## src/rtl/systolic_io_ctrl_if.sv

```systemverilog
// Job, serial-stream and bank-enable signals between the host side and the
// systolic I/O sequencing controller.
interface systolic_io_ctrl_if #(
  parameter int SIZE  = 16,
  parameter int WIDTH = 16
);
  localparam int IN_LANES = SIZE * 8 / WIDTH;

  logic                start;
  logic [IN_LANES-1:0] in_mask;
  logic [SIZE-1:0]     out_mask;
  logic                abort;
  logic                src_valid;
  logic                src_ready;
  logic [IN_LANES-1:0] in_en;
  logic                array_start;
  logic                array_done;
  logic [SIZE-1:0]     out_en;
  logic                dst_valid;
  logic                dst_last;
  logic                busy;
  logic                done;

  modport master (
    output start, in_mask, out_mask, abort, src_valid, array_done,
    input  src_ready, in_en, array_start, out_en, dst_valid, dst_last, busy, done
  );

  modport slave (
    input  start, in_mask, out_mask, abort, src_valid, array_done,
    output src_ready, in_en, array_start, out_en, dst_valid, dst_last, busy, done
  );
endinterface

```

## src/rtl/systolic_io_ctrl.sv

```systemverilog
// Per-job sequencer for the systolic array I/O banks: serial load of the input
// SIPO bank, compute trigger, parallel load and drain of the output PISO bank.
module systolic_io_ctrl #(
  parameter int SIZE  = 16,
  parameter int WIDTH = 16
) (
  input logic               clk,
  input logic               rst_n,
  systolic_io_ctrl_if.slave bus
);
  localparam int IN_LANES = SIZE * 8 / WIDTH;
  localparam int CNT_W    = (WIDTH > 1) ? $clog2(WIDTH) : 1;
  localparam logic [CNT_W-1:0] CNT_LAST = CNT_W'(WIDTH - 1);
  localparam logic [CNT_W-1:0] CNT_ONE  = CNT_W'(1);

  typedef enum logic [2:0] {
    IDLE,
    SHIFT_IN,
    ARM,
    COMPUTE,
    LOAD,
    SHIFT_OUT,
    DONE
  } state_e;

  state_e              state_q, state_d;
  logic [CNT_W-1:0]    bit_cnt_q, bit_cnt_d;
  logic [IN_LANES-1:0] in_mask_q, in_mask_d;
  logic [SIZE-1:0]     out_mask_q, out_mask_d;

  // NOTE: state registers use non-blocking assignments so every flop samples
  // the pre-edge values regardless of block ordering.
  always_ff @(posedge clk or negedge rst_n) begin
    if (!rst_n) begin
      state_q    <= IDLE;
      bit_cnt_q  <= '0;
      in_mask_q  <= '0;
      out_mask_q <= '0;
    end else begin
      state_q    <= state_d;
      bit_cnt_q  <= bit_cnt_d;
      in_mask_q  <= in_mask_d;
      out_mask_q <= out_mask_d;
    end
  end

  // NOTE: every variable gets a default before the case so no path leaves it
  // unassigned, which would otherwise infer a latch.
  always_comb begin
    state_d    = state_q;
    bit_cnt_d  = bit_cnt_q;
    in_mask_d  = in_mask_q;
    out_mask_d = out_mask_q;

    if (bus.abort) begin
      state_d   = IDLE;
      bit_cnt_d = '0;
    end else begin
      case (state_q)
        IDLE: begin
          if (bus.start) begin
            state_d    = SHIFT_IN;
            bit_cnt_d  = '0;
            in_mask_d  = bus.in_mask;
            out_mask_d = bus.out_mask;
          end
        end
        SHIFT_IN: begin
          if (bus.src_valid) begin
            if (bit_cnt_q == CNT_LAST) begin
              state_d   = ARM;
              bit_cnt_d = '0;
            end else begin
              bit_cnt_d = bit_cnt_q + CNT_ONE;
            end
          end
        end
        ARM:     state_d = COMPUTE;
        COMPUTE: if (bus.array_done) state_d = LOAD;
        LOAD: begin
          state_d   = SHIFT_OUT;
          bit_cnt_d = '0;
        end
        SHIFT_OUT: begin
          if (bit_cnt_q == CNT_LAST) begin
            state_d   = DONE;
            bit_cnt_d = '0;
          end else begin
            bit_cnt_d = bit_cnt_q + CNT_ONE;
          end
        end
        DONE:    state_d = IDLE;
        default: state_d = IDLE;
      endcase
    end
  end

  logic                src_ready;
  logic [IN_LANES-1:0] in_en;
  logic                array_start;
  logic [SIZE-1:0]     out_en;
  logic                dst_valid;
  logic                dst_last;
  logic                busy;
  logic                done;

  // Outputs depend only on registered state; in_en alone also gates on src_valid.
  always_comb begin
    src_ready   = 1'b0;
    in_en       = '0;
    array_start = 1'b0;
    out_en      = '0;
    dst_valid   = 1'b0;
    dst_last    = 1'b0;
    busy        = (state_q != IDLE);
    done        = 1'b0;
    case (state_q)
      SHIFT_IN: begin
        src_ready = 1'b1;
        if (bus.src_valid) in_en = in_mask_q;
      end
      ARM:  array_start = 1'b1;
      LOAD: out_en = out_mask_q;
      SHIFT_OUT: begin
        dst_valid = 1'b1;
        dst_last  = (bit_cnt_q == CNT_LAST);
      end
      DONE:    done = 1'b1;
      default: ;
    endcase
  end

  assign bus.src_ready   = src_ready;
  assign bus.in_en       = in_en;
  assign bus.array_start = array_start;
  assign bus.out_en      = out_en;
  assign bus.dst_valid   = dst_valid;
  assign bus.dst_last    = dst_last;
  assign bus.busy        = busy;
  assign bus.done        = done;
endmodule
```

## src/flat_wrapper.sv

```systemverilog
// flat-port wrapper written by rule: the top's interface ports become plain ports
module systolic_io_ctrl_flat 
#(
  parameter int SIZE  = 16,
  parameter int WIDTH = 16
)
  (clk, rst_n, bus_start, bus_in_mask, bus_out_mask, bus_abort, bus_src_valid, bus_array_done, bus_src_ready, bus_in_en, bus_array_start, bus_out_en, bus_dst_valid, bus_dst_last, bus_busy, bus_done);
  systolic_io_ctrl_if #(.SIZE(SIZE), .WIDTH(WIDTH)) bus_i ();
  input logic clk;
  input logic rst_n;
  input wire logic [$bits(bus_i.start)-1:0] bus_start;
  input wire logic [$bits(bus_i.in_mask)-1:0] bus_in_mask;
  input wire logic [$bits(bus_i.out_mask)-1:0] bus_out_mask;
  input wire logic [$bits(bus_i.abort)-1:0] bus_abort;
  input wire logic [$bits(bus_i.src_valid)-1:0] bus_src_valid;
  input wire logic [$bits(bus_i.array_done)-1:0] bus_array_done;
  output wire logic [$bits(bus_i.src_ready)-1:0] bus_src_ready;
  output wire logic [$bits(bus_i.in_en)-1:0] bus_in_en;
  output wire logic [$bits(bus_i.array_start)-1:0] bus_array_start;
  output wire logic [$bits(bus_i.out_en)-1:0] bus_out_en;
  output wire logic [$bits(bus_i.dst_valid)-1:0] bus_dst_valid;
  output wire logic [$bits(bus_i.dst_last)-1:0] bus_dst_last;
  output wire logic [$bits(bus_i.busy)-1:0] bus_busy;
  output wire logic [$bits(bus_i.done)-1:0] bus_done;
  assign bus_i.start = bus_start;
  assign bus_i.in_mask = bus_in_mask;
  assign bus_i.out_mask = bus_out_mask;
  assign bus_i.abort = bus_abort;
  assign bus_i.src_valid = bus_src_valid;
  assign bus_i.array_done = bus_array_done;
  assign bus_src_ready = bus_i.src_ready;
  assign bus_in_en = bus_i.in_en;
  assign bus_array_start = bus_i.array_start;
  assign bus_out_en = bus_i.out_en;
  assign bus_dst_valid = bus_i.dst_valid;
  assign bus_dst_last = bus_i.dst_last;
  assign bus_busy = bus_i.busy;
  assign bus_done = bus_i.done;
  systolic_io_ctrl #(.SIZE(SIZE), .WIDTH(WIDTH)) u_core (.clk(clk), .rst_n(rst_n), .bus(bus_i));
endmodule
```

## config.mk

```make
export PLATFORM = ihp-sg13g2
export DESIGN_NAME = systolic_io_ctrl_flat
export DESIGN_NICKNAME = d
export VERILOG_FILES = /design/src/rtl/systolic_io_ctrl_if.sv /design/src/rtl/systolic_io_ctrl.sv /design/src/flat_wrapper.sv
export SDC_FILE = /design/constraint.sdc
export NUM_CORES = 1
export LEC_CHECK = 0
export BUFFER_PORTS_ARGS = -buffer_cell sg13g2_buf_4
export CAP_MARGIN = 20
export CORE_ASPECT_RATIO = 1.25
export CORE_MARGIN = 20
export CORE_UTILIZATION = 35
export CTS_CLUSTER_SIZE = 8
export DETAILED_ROUTE_END_ITERATION = 8
export PLACE_DENSITY = 0.56
export SKIP_LAST_GASP = 1
export SLEW_MARGIN = 20
export SYNTH_ARGS = -nofsm -noshare
export SYNTH_HDL_FRONTEND = slang
export SYNTH_SLANG_ARGS = --single-unit
```

## constraint.sdc

```tcl
create_clock -name clk -period 2 [get_ports clk]
set_clock_uncertainty 0.2 [all_clocks]
set_input_delay 0.4 -clock clk [delete_from_list [all_inputs] [get_ports clk]]
set_output_delay 0.4 -clock clk [all_outputs]
set_load 0.1 [all_outputs]
```

======== Word level (Yosys, flattened, before mapping) ========
Cells that the tools add are included.
storage, ports and cells
  register bits ........................... 31
  bits in latches ......................... 0
  RAM bits ................................ 0
  bits in read-only memories .............. 0
  input port bits ......................... 30
  output and inout port bits .............. 30
  logic and storage cells ................. 44
  memories kept ........................... 0
cells by class
  add/sub/neg operators ................... 1
  multipliers ............................. 0
  divide/modulo/power cells ............... 0
  magnitude comparators ................... 0
  eq/ne operators ......................... 12
  shift-type cells ........................ 0
  mux-type cells .......................... 20
  bitwise logic cells ..................... 1
  reductions and logical operators ........ 6
operators by type and width
  operator             number
  $mux 3               6
  $pmux 3 s6           1
  $mux 16              1
  $mux 4               4
  $mux 8               2
  $pmux 4 s4           1
  $eq 3x3->1 const B   3
  $ne 3x3->1 const B   3
  $eq 3x2->1 const B   2
  $ne 3x2->1 const B   2
  $reduce_and 3->1     2
  $mux 1               5
  $reduce_and 5->1     1
  $reduce_bool 5->1    1
  $add 4x1->4 const B  1
  $eq 4x4->1 const B   1
  $eq 3x1->1 const B   1
  $logic_not 3->1      1
  $reduce_bool 3->1    1
  $not 1->1            1

======== Depth between registers and ports, before layout ========
Gate-level depths: netlist (run 1).
  depth after elaboration ................. 5
  depth in mapped cells ................... 5
  gate-level depth less buffers ........... 4

======== Least setup slack after synthesis (run 1) ========
OpenSTA, ideal clock, no wires.
  kind .................................... register -> output
  start point ............................. reg u_core.bit_cnt_q[0]
  end point ............................... out bus_dst_last
  arrival time ............................ 1396 ps
  data required time ...................... 1400 ps
  path slack .............................. 4 ps
  stages on the path, launching flop included .. 4
  path buffers ............................ 0
  path through ............................ dfrbpq_1 > nand3_1 > or2_1 > nor3_1
between the ends
  cells in the longest elaborated chain, start to end .. 2
ends and longest elaborated chain
  what                      line                     text
  start: declaration        systolic_io_ctrl.sv:27   logic [CNT_W-1:0] bit_cnt_q, bit_cnt_d;
  start signal: assignment  systolic_io_ctrl.sv:41   bit_cnt_q <= bit_cnt_d;
  $eq 4x4->1                systolic_io_ctrl.sv:126  dst_last = (bit_cnt_q == CNT_LAST);
  $mux 1                    systolic_io_ctrl.sv:117  case (state_q)
  end: declaration          flat_wrapper.sv:22       output wire logic [$bits(bus_i.dst_last)-1:0] bus_dst_last;
Every way passes these cells.

======== Final worst setup path (run 1) ========
  start point ............................. reg u_core.state_q[0]
  end point ............................... out bus_out_en[15]
between the ends
  cells in the longest elaborated chain, start to end .. 2
ends and longest elaborated chain
  what                      line                     text
  start: declaration        systolic_io_ctrl.sv:26   state_e state_q, state_d;
  start signal: assignment  systolic_io_ctrl.sv:40   state_q <= state_d;
  $eq 3x3->1                systolic_io_ctrl.sv:117
  $mux 16                   systolic_io_ctrl.sv:117
  end: declaration          flat_wrapper.sv:20       output wire logic [$bits(bus_i.out_en)-1:0] bus_out_en;
Every way passes these cells.

==> results.yml, run 1 <==
worst_setup_path:
  worstPathCellList: "nor2_2, and2_1, buf_1, and2_1, buf_4"
  path_delay_family: "simple AND/OR/NAND/NOR gates"
  critical_path_required_ns: 1.40
  crit_fanout: 7
  crit_type: "register to output port"
  critPathMaxStageDelay_ns: 0.25
  critPathBufInv: 2
  cp_data_arrival_time_ns: 1.21
  cp-start-kind: "register"
  crit_path_frequent_cell: "and2_1"
  cp_slowest_cell: "dfrbpq_1"
  worstSetupEndpointType: "output port"
finish:
  fill_cells: 457
  final_area_um2: 3840
  diodes: 0
  final-seq-area_um2: 1520
  finish.utilization_pct: 50.7
  layout-drive-gt1-share_pct: 31.6
  num-nets-final: 256
  instances_no_fill: 225
  multi_input_area_um2: 1180
  area_delta_synth_final_pct: 35.0
power:
  leakagePower_nw: 257
  powerDensity_nw_per_um2: 387
  ir_drop_uv: 7090
timing:
  grt_setup_unrepaired: "no"
  min_period_ns: 1.81
  fin_crit_sh_pct: 90.3
  finalSetupViolCount: 0
  hold_violations: 0
  slew_viol_final: 0
  tightestPinTransition_ns: 0.340
  slew_headroom_pct: 86.5
  fanout_violations: 0
  tns_ns: 0
  clock.fmax_mhz: 554
floorplanning:
  die_area_um2: 17000
  dieHeight_um: 141
  nWellTaps: 0
  row_count: 25
  io_pins: 60
  core_area_um2: 7580
  die-width_um: 121
  initial_core_util_pct: 37.5
clock_network:
  cts_hold_buf: 0
  numCtsBuffers: 9
  clk_latency_ns: 0.22
  cts_resized: 0
  clock_path_buffers: 2
  htree_num_levels: 3
  cts_root_buffer: "buf_4"
  post-cts-setup-buffers: 0
  cts.clk_slew.worst_paths_ns: 0.04
  cts_tree: "built"
  cts.sinks: 31
grt:
  gr-total-overflow: 0
  gr-usage-all-layers_pct: 5.14
  grt_pass1_wl_um: 9230
  grt_pass1_vias: 1396
  antenna_found_initial: 0
  grt_max_degree: 9
drt:
  drtPass1Iterations: 4
  drtIter0Drc: 54
  drcViolationCount: 0
  metal4_length_um: 61
  detail-route-antenna-nets: 0
  wl_metal2_um: 3210
  route.vias.total: 1289
  drt_wl_total_um: 6050
  vias_per_cell: 5.73
  wire_per_inst_um: 26.9
  dr_wl_metal3_um: 2780
yosys:
  synth_cells: 149
  ys_ff_latch: 31
  ys_types: 23
  synth-seq-area-share_pct: 53.4
  synth_area_um2: 2840
  yosys_warnings: 1
  syn_nets: 179
  syn_avg_cell_area_um2: 19.1
place:
  hpwl_um: 4950
  io_buffers: 59
  dpl_cell_area_um2: 3700
  gp_congestion: 0.509
  place_inst: 215
flow_run:
  drv_cap: 0
hold_path:
  hp-class: "register to register"
run_status:
  status: "finished clean"
## registers in the layout (all words and copies together) (netlist names)
register / flops
u_core.state_q: 3
u_core.out_mask_q: 16
u_core.in_mask_q: 8
u_core.bit_cnt_q: 4
## cell usage after synthesis, drive strengths merged
cell type   n  share of area, %
a21oi       7               2.2
a221oi      1              0.51
and2       27               8.6
buf         8               3.8
dfrbpq     31                53
inv         7               1.3
mux2       26                17
nand2       7               1.8
nand2b      1              0.51
nand3       2              0.64
nand4       1              0.38
nor2        9               2.4
nor2b       1              0.32
nor3        8               2.8
nor4        4               1.5
o21ai       6               1.9
or2         1              0.32
or3         2              0.89
## area by class of cell
cell class | instances | area share [%]
Clock buffer | 9 | 3.40
Sequential cell | 31 | 39.6
Clock inverter | 1 | 0.142
Inverter | 7 | 0.993
Timing Repair Buffer | 74 | 25.2
Multi-Input combinational cell | 103 | 30.7
## layout by cell type, fill, tap and decap left out
master,Yosys,final
buf_4,2,68
dfrbpq_1,31,31
and2_1,27,27
mux2_1,26,26
buf_1,3,15
nor2_1,8,8
inv_1,7,8
nor3_1,7,7
nand2_1,7,7
a21oi_1,7,7
o21ai_1,6,6
nor4_1,4,4
nand3_1,2,2
or3_1,2,2
nand2b_2,1,1
nor3_2,1,1
nor2_2,1,1
or2_1,1,1
nand4_1,1,1
a221oi_1,1,1
nor2b_1,1,1
## final timing paths
| check | slack, ns | cells past startpoint | from | end |
|---|---|---|---|---|
| max | 0.19 | 5 | u_core.state_q[0]$_DFFE_PN0P_ | bus_out_en[15] |
| min | 0.12 | 1 | u_core.in_mask_q[4]$_DFFE_PN0P_ | u_core.in_mask_q[4]$_DFFE_PN0P_ |
| max reg2reg | 0.46 | 5 | u_core.state_q[2]$_DFFE_PN0P_ | u_core.out_mask_q[13]$_DFFE_PN0P_ |
| min reg2reg | 0.12 | 1 | u_core.in_mask_q[4]$_DFFE_PN0P_ | u_core.in_mask_q[4]$_DFFE_PN0P_ |
| max in group asynchronous | 0.93 | 3 | rst_n | u_core.out_mask_q[2]$_DFFE_PN0P_ |
| min in group asynchronous | 0.15 | 1 | rst_n | u_core.in_mask_q[0]$_DFFE_PN0P_ |
## power breakdown
part,switching [mW],total (mW),internal (mW)
logic,0.0913,0.192,0.101
clock network,0.141,0.307,0.165
registers,0.0299,0.986,0.956
total,0.262,1.48,1.22
## metrics by stage
| step | hold WS (ns) | total power [mW] | setup WS, ns |
|---|---|---|---|
| global route | 0.121 | 1.54 | 0.0890 |
| finish | 0.119 | 1.48 | 0.194 |
| floorplan | 0.0981 | 1.11 | 0.00382 |
| detailed placement | 0.108 | 1.19 | 0.313 |
| global placement | 0.109 | 1.18 | 0.329 |
| CTS | 0.121 | 1.50 | 0.161 |
## cell families (layout without fill, tap and decap cells)
family	Yosys count	in the layout	synth area share [%]
compound gates	14	14	4.66
buf+inv	15	91	5.11
flops	31	31	53.4
mux	26	26	16.6
simple gates	63	63	20.2
## layer usage
metal	vias to the layer above	global-route usage [%]	share of wire [%]
Metal5	-	0	0
Metal4	0	0	1.0
Metal3	15	8.14	46
Metal2	589	13.0	53
Metal1	685	-	-
No activity file was read; power rests on OpenSTA's default activity.
==> run 2, diff against run 1 <==
==> constraint.sdc (replaced) <==
create_clock -name clk -period 2 [get_ports clk]
set_clock_uncertainty 0.2 [all_clocks]
set_input_delay 0.2 -clock clk [delete_from_list [all_inputs] [get_ports clk]]
set_output_delay 0.2 -clock clk [all_outputs]
set_load 0.1 [all_outputs]
==> results.yml, run 2 (synthesis gave the netlist of run 1 again) <==
place:
  place_inst: 214
  hpwl_um: 4970
  gp_congestion: 0.510
  dp_slack_ns: 0.539
  io_buffers: 59
finish:
  largest_reg_flops: 16
  finish.utilization_pct: 56.4
  layout-drive-gt1-share_pct: 28.3
  regMostFlops: "u_core.out_mask_q"
  mostFrequentLayoutCell: "buf_4"
  diodes: 0
  mostFrequentLayoutCells: "buf_4, dfrbpq_1, and2_1, dlygate4sd3_1, mux2_1"
  reg_top3: "u_core.out_mask_q x16, u_core.in_mask_q x8, u_core.bit_cnt_q x4"
  num-nets-final: 282
  instances_no_fill: 251
  area_delta_synth_final_pct: 50.2
grt:
  grt_pass1_vias: 1477
  grt_pass1_wl_um: 9770
  gr-total-overflow: 0
  gr-usage-all-layers_pct: 5.43
  antenna_found_initial: 0
  grt_max_degree: 9
drt:
  drtPass1Iterations: 4
  drt_wl_total_um: 6330
  wire_per_inst_um: 25.2
  route.vias.total: 1369
  detail-route-antenna-nets: 0
  vias_per_cell: 5.45
  drcViolationCount: 0
  drtIter0Drc: 52
timing:
  slew_headroom_pct: 88.8
  min_period_ns: 1.65
  clock.fmax_mhz: 606
  hold_violations: 0
  setup_slack_ns: 0.351
  fin_crit_sh_pct: 82.5
  grt_setup_unrepaired: "no"
  holdWs_ns: 0.0802
  tns_ns: 0
  fanout_violations: 0
  finalSetupViolCount: 0
  tightestPinTransition_ns: 0.280
  slew_viol_final: 0
clock_network:
  cts_root_buffer: "buf_4"
  numCtsBuffers: 9
  cts.clk_slew.worst_paths_ns: 0.04
  clock_path_buffers: 2
  cts_tree: "built"
  clk_latency_ns: 0.22
  cts.sinks: 31
  cts_resized: 0
  htree_num_levels: 3
power:
  internal_power_mw: 1.25
  comb_power_share_pct: 14.9
  leakagePower_nw: 244
  swShare_pct: 17.6
  clkPwrFrac_pct: 20.1
  ir_drop_uv: 1330
  powerDensity_nw_per_um2: 355
  p_seq_share_pct: 65.0
  power_switching_mw: 0.267
worst_setup_path:
  crit_fanout: 8
  crit_type: "register to output port"
  cp-start-kind: "register"
  cp_data_arrival_time_ns: 1.25
  critical_path_required_ns: 1.60
  worstSetupEndpointType: "output port"
floorplanning:
  die-width_um: 121
  io_pins: 60
  initial_core_util_pct: 37.5
  core_area_um2: 7580
  dieHeight_um: 141
  row_count: 25
  die_area_um2: 17000
  nWellTaps: 0
flow_run:
  drv_cap: 0
run_status:
  status: "finished clean"
hold_path:
  hp-class: "primary input to register"
[run 2: changes by cell type in the layout (fill, tap and decap cells not counted), sizes merged]
cell,delta
dlygate4sd3,+27
buf,-1
[run 2: worst max-delay path, stage by stage (launching register included)]
cell,delay (ns)
dfrbpq_1,0.24
nand2b_2,0.20
nor3_2,0.26
and2_1,0.16
buf_4,0.17
[run 2: through the flow]
stage	power (mW)	instance area, µm²
global placement	1.18	3690
detailed placement	1.19	3690
CTS	1.53	4270
floorplan	1.11	2840
global route	1.57	4270
finish	1.52	4270
[run 2: repair_timing]
item	in CTS	in global routing
hold endpoints to repair	33	0
hold buffers	27	0
setup buffers	0	0
[run 2: layout make-up]
class | count | area [µm²]
Clock inverter | 1 | 5.44
Inverter | 7 | 38.1
Multi-Input combinational cell | 103 | 1180
Timing Repair Buffer | 100 | 1400
Clock buffer | 9 | 131
Sequential cell | 31 | 1520
Fill cell | 404 | 3300
[run 2: worst paths after layout]
| kind | from | end | slack (ns) | cells after the start |
|---|---|---|---|---|
| setup / recovery | u_core.state_q[1]$_DFFE_PN0P_ | bus_in_en[4] | 0.35 | 4 |
| max in group asynchronous | rst_n | u_core.out_mask_q[8]$_DFFE_PN0P_ | 0.74 | 4 |
| hold / removal | bus_start | u_core.bit_cnt_q[0]$_DFFE_PN0P_ | 0.08 | 4 |
| min in group asynchronous | rst_n | u_core.bit_cnt_q[3]$_DFFE_PN0P_ | 0.33 | 2 |
| setup reg to reg | u_core.state_q[1]$_DFFE_PN0P_ | u_core.out_mask_q[12]$_DFFE_PN0P_ | 0.54 | 5 |
| hold reg to reg | u_core.out_mask_q[14]$_DFFE_PN0P_ | u_core.out_mask_q[14]$_DFFE_PN0P_ | 0.12 | 1 |
[run 2: power by group through the flow]
stage / Sequential (mW) / Clock [mW] / Combinational [mW]
after global routing: 0.992 / 0.340 / 0.241
after CTS: 0.986 / 0.316 / 0.230
after floorplan: 0.986 / 0 / 0.126
after global placement: 0.995 / 0 / 0.188
final: 0.986 / 0.305 / 0.226
after detailed placement: 0.996 / 0 / 0.193
[run 2: layer usage]
layer   track usage [%]  wire length [µm]  vias up
Metal1                -                 -      739
Metal2             14.2              3470      616
Metal3             8.22              2840       14
Metal4                0                29        0
Metal5                0                 0        -
==> run 3, diff against run 2 <==
- clock period: 2 -> 1.6 ns (I/O delays scaled with it)
==> results.yml, run 3 (synthesis gave the netlist of run 1 again) <==
grt:
  gr-usage-all-layers_pct: 5.42
  antenna_found_initial: 0
  grtUsagemetal3_pct: 8.55
  grt_max_degree: 9
  grt_pass1_vias: 1520
  gr-total-overflow: 0
  grt_busiest_layer: "Metal2"
  grt_pass1_wl_um: 9890
  grtUsagemetal2_pct: 13.7
  grt.metal4_usage_pct: 0
floorplanning:
  row_count: 25
  io_pins: 60
  die_area_um2: 17000
  die-width_um: 121
  initial_core_util_pct: 37.5
  nWellTaps: 0
  core_area_um2: 7580
  dieHeight_um: 141
power:
  ir_drop_uv: 2460
  powerDensity_nw_per_um2: 439
  leakagePower_nw: 240
drt:
  drt_wl_total_um: 6490
  drtPass1Iterations: 4
  vias_per_cell: 5.51
  wire_per_inst_um: 25.4
  drcViolationCount: 0
  dr_wl_metal3_um: 2930
  wl_metal2_um: 3550
  metal4_length_um: 11
  route.vias.total: 1410
  detail-route-antenna-nets: 0
  drtIter0Drc: 65
run_status:
  status: "finished clean"
worst_setup_path:
  cp_data_arrival_time_ns: 1.41
  crit_fanout: 8
  reg2regPathDepth: 6
  path_depth: 6
  critPathBufInv: 2
  worstPathCellList: "buf_2, mux2_1, o21ai_1, or3_1, a21oi_1, dlygate4sd3_1"
  crit_type: "register to register"
  path_delay_family: "buffers and inverters"
  worstSetupEndpointType: "register"
  cp_slowest_cell: "dlygate4sd3_1"
  critical_path_required_ns: 1.51
  critPathMaxStageDelay_ns: 0.38
  cp-start-kind: "register"
clock_network:
  numCtsBuffers: 9
  clk_latency_ns: 0.22
  htree_num_levels: 3
  cts_tree: "built"
  cts.clk_slew.worst_paths_ns: 0.04
  cts.sinks: 31
  clock_path_buffers: 2
  cts_root_buffer: "buf_4"
place:
  gp_congestion: 0.490
  hpwl_um: 5020
  io_buffers: 59
finish:
  num-nets-final: 287
  regMostFlops: "u_core.out_mask_q"
  mostFrequentLayoutCells: "buf_4, dfrbpq_1, dlygate4sd3_1"
  finish.utilization_pct: 57.5
  area_delta_synth_final_pct: 53.1
  reg_top3: "u_core.out_mask_q x16, u_core.in_mask_q x8, u_core.bit_cnt_q x4"
  layout-drive-gt1-share_pct: 30.1
  mostFrequentLayoutCell: "buf_4"
  diodes: 0
  fill_cells: 405
  largest_reg_flops: 16
timing:
  clock.fmax_mhz: 664
  fanout_violations: 0
  slew_viol_final: 0
  tns_ns: 0
  tightestPinTransition_ns: 0.227
  finalSetupViolCount: 0
  min_period_ns: 1.51
  grt_setup_unrepaired: "no"
  slew_headroom_pct: 90.9
  hold_violations: 0
  fin_crit_sh_pct: 94.2
flow_run:
  drv_cap: 0
hold_path:
  min_path_cells: 4
  hp-class: "primary input to register"
## run 3: cell types whose count changed in the layout (fill, tap and decap cells not counted), sizes merged
| cell | delta |
|---|---|
| buf | +4 |
| dlygate4sd3 | +1 |
## run 3: area by class of cell
cell class              count  area [µm²]  share of cell area [%]
multi-input cells         103        1190                    27.4
repair buffers            105        1470                    33.7
clock inverters             1        5.44                   0.125
inverters                   7        38.1                   0.875
flip-flops and latches     31        1520                    34.9
clock buffers               9         131                    3.00
## run 3: path summary, 6_finish.rpt
path / slack [ns] / end / startpoint
max reg2reg: 0.09 / u_core.state_q[1]$_DFFE_PN0P_ / u_core.state_q[1]$_DFFE_PN0P_
min: 0.03 / u_core.bit_cnt_q[0]$_DFFE_PN0P_ / bus_start
max: 0.09 / u_core.state_q[1]$_DFFE_PN0P_ / u_core.state_q[1]$_DFFE_PN0P_
min reg2reg: 0.12 / u_core.in_mask_q[5]$_DFFE_PN0P_ / u_core.in_mask_q[5]$_DFFE_PN0P_
max in group asynchronous: 0.50 / u_core.out_mask_q[8]$_DFFE_PN0P_ / rst_n
min in group asynchronous: 0.32 / u_core.state_q[1]$_DFFE_PN0P_ / rst_n
## run 3: stage by stage
| step | instances | setup slack [ns] | total power [mW] | instance area, µm² | hold slack, ns |
|---|---|---|---|---|---|
| after floorplan | 149 | 0.159 | 1.39 | 2860 | 0.0127 |
| after global placement | 217 | 0.303 | 1.48 | 3730 | 0.108 |
| after detailed placement | 217 | 0.277 | 1.49 | 3730 | 0.109 |
| after CTS | 255 | 0.0492 | 1.93 | 4320 | 0.0226 |
| after global routing | 256 | 0.0184 | 1.98 | 4350 | 0.0398 |
| final | 256 | 0.0930 | 1.91 | 4350 | 0.0334 |
## run 3: report_power, final
group / internal [mW] / total [mW] / switching, mW
Sequential: 1.20 / 1.24 / 0.0404
Combinational: 0.164 / 0.285 / 0.121
Clock: 0.207 / 0.389 / 0.182
Total: 1.57 / 1.91 / 0.343
## run 3: timing repair
action,4_1_cts,5_1_grt
resized for setup,0,3
setup buffers,0,1
endpoints found under the hold margin,35,0
hold buffers,28,0
setup endpoints to repair,0,18
## run 3: worst min-delay path, cell delays in order
cell     delay (ns)
buf_4          0.08
nor3_1         0.04
o21ai_1        0.08
a21oi_1        0.06
## run 3: layer usage
metal,vias to the layer above,part of all wire [%]
Metal1,750,-
Metal3,8,45
Metal2,652,55
Metal4,0,0.17
Metal5,-,0
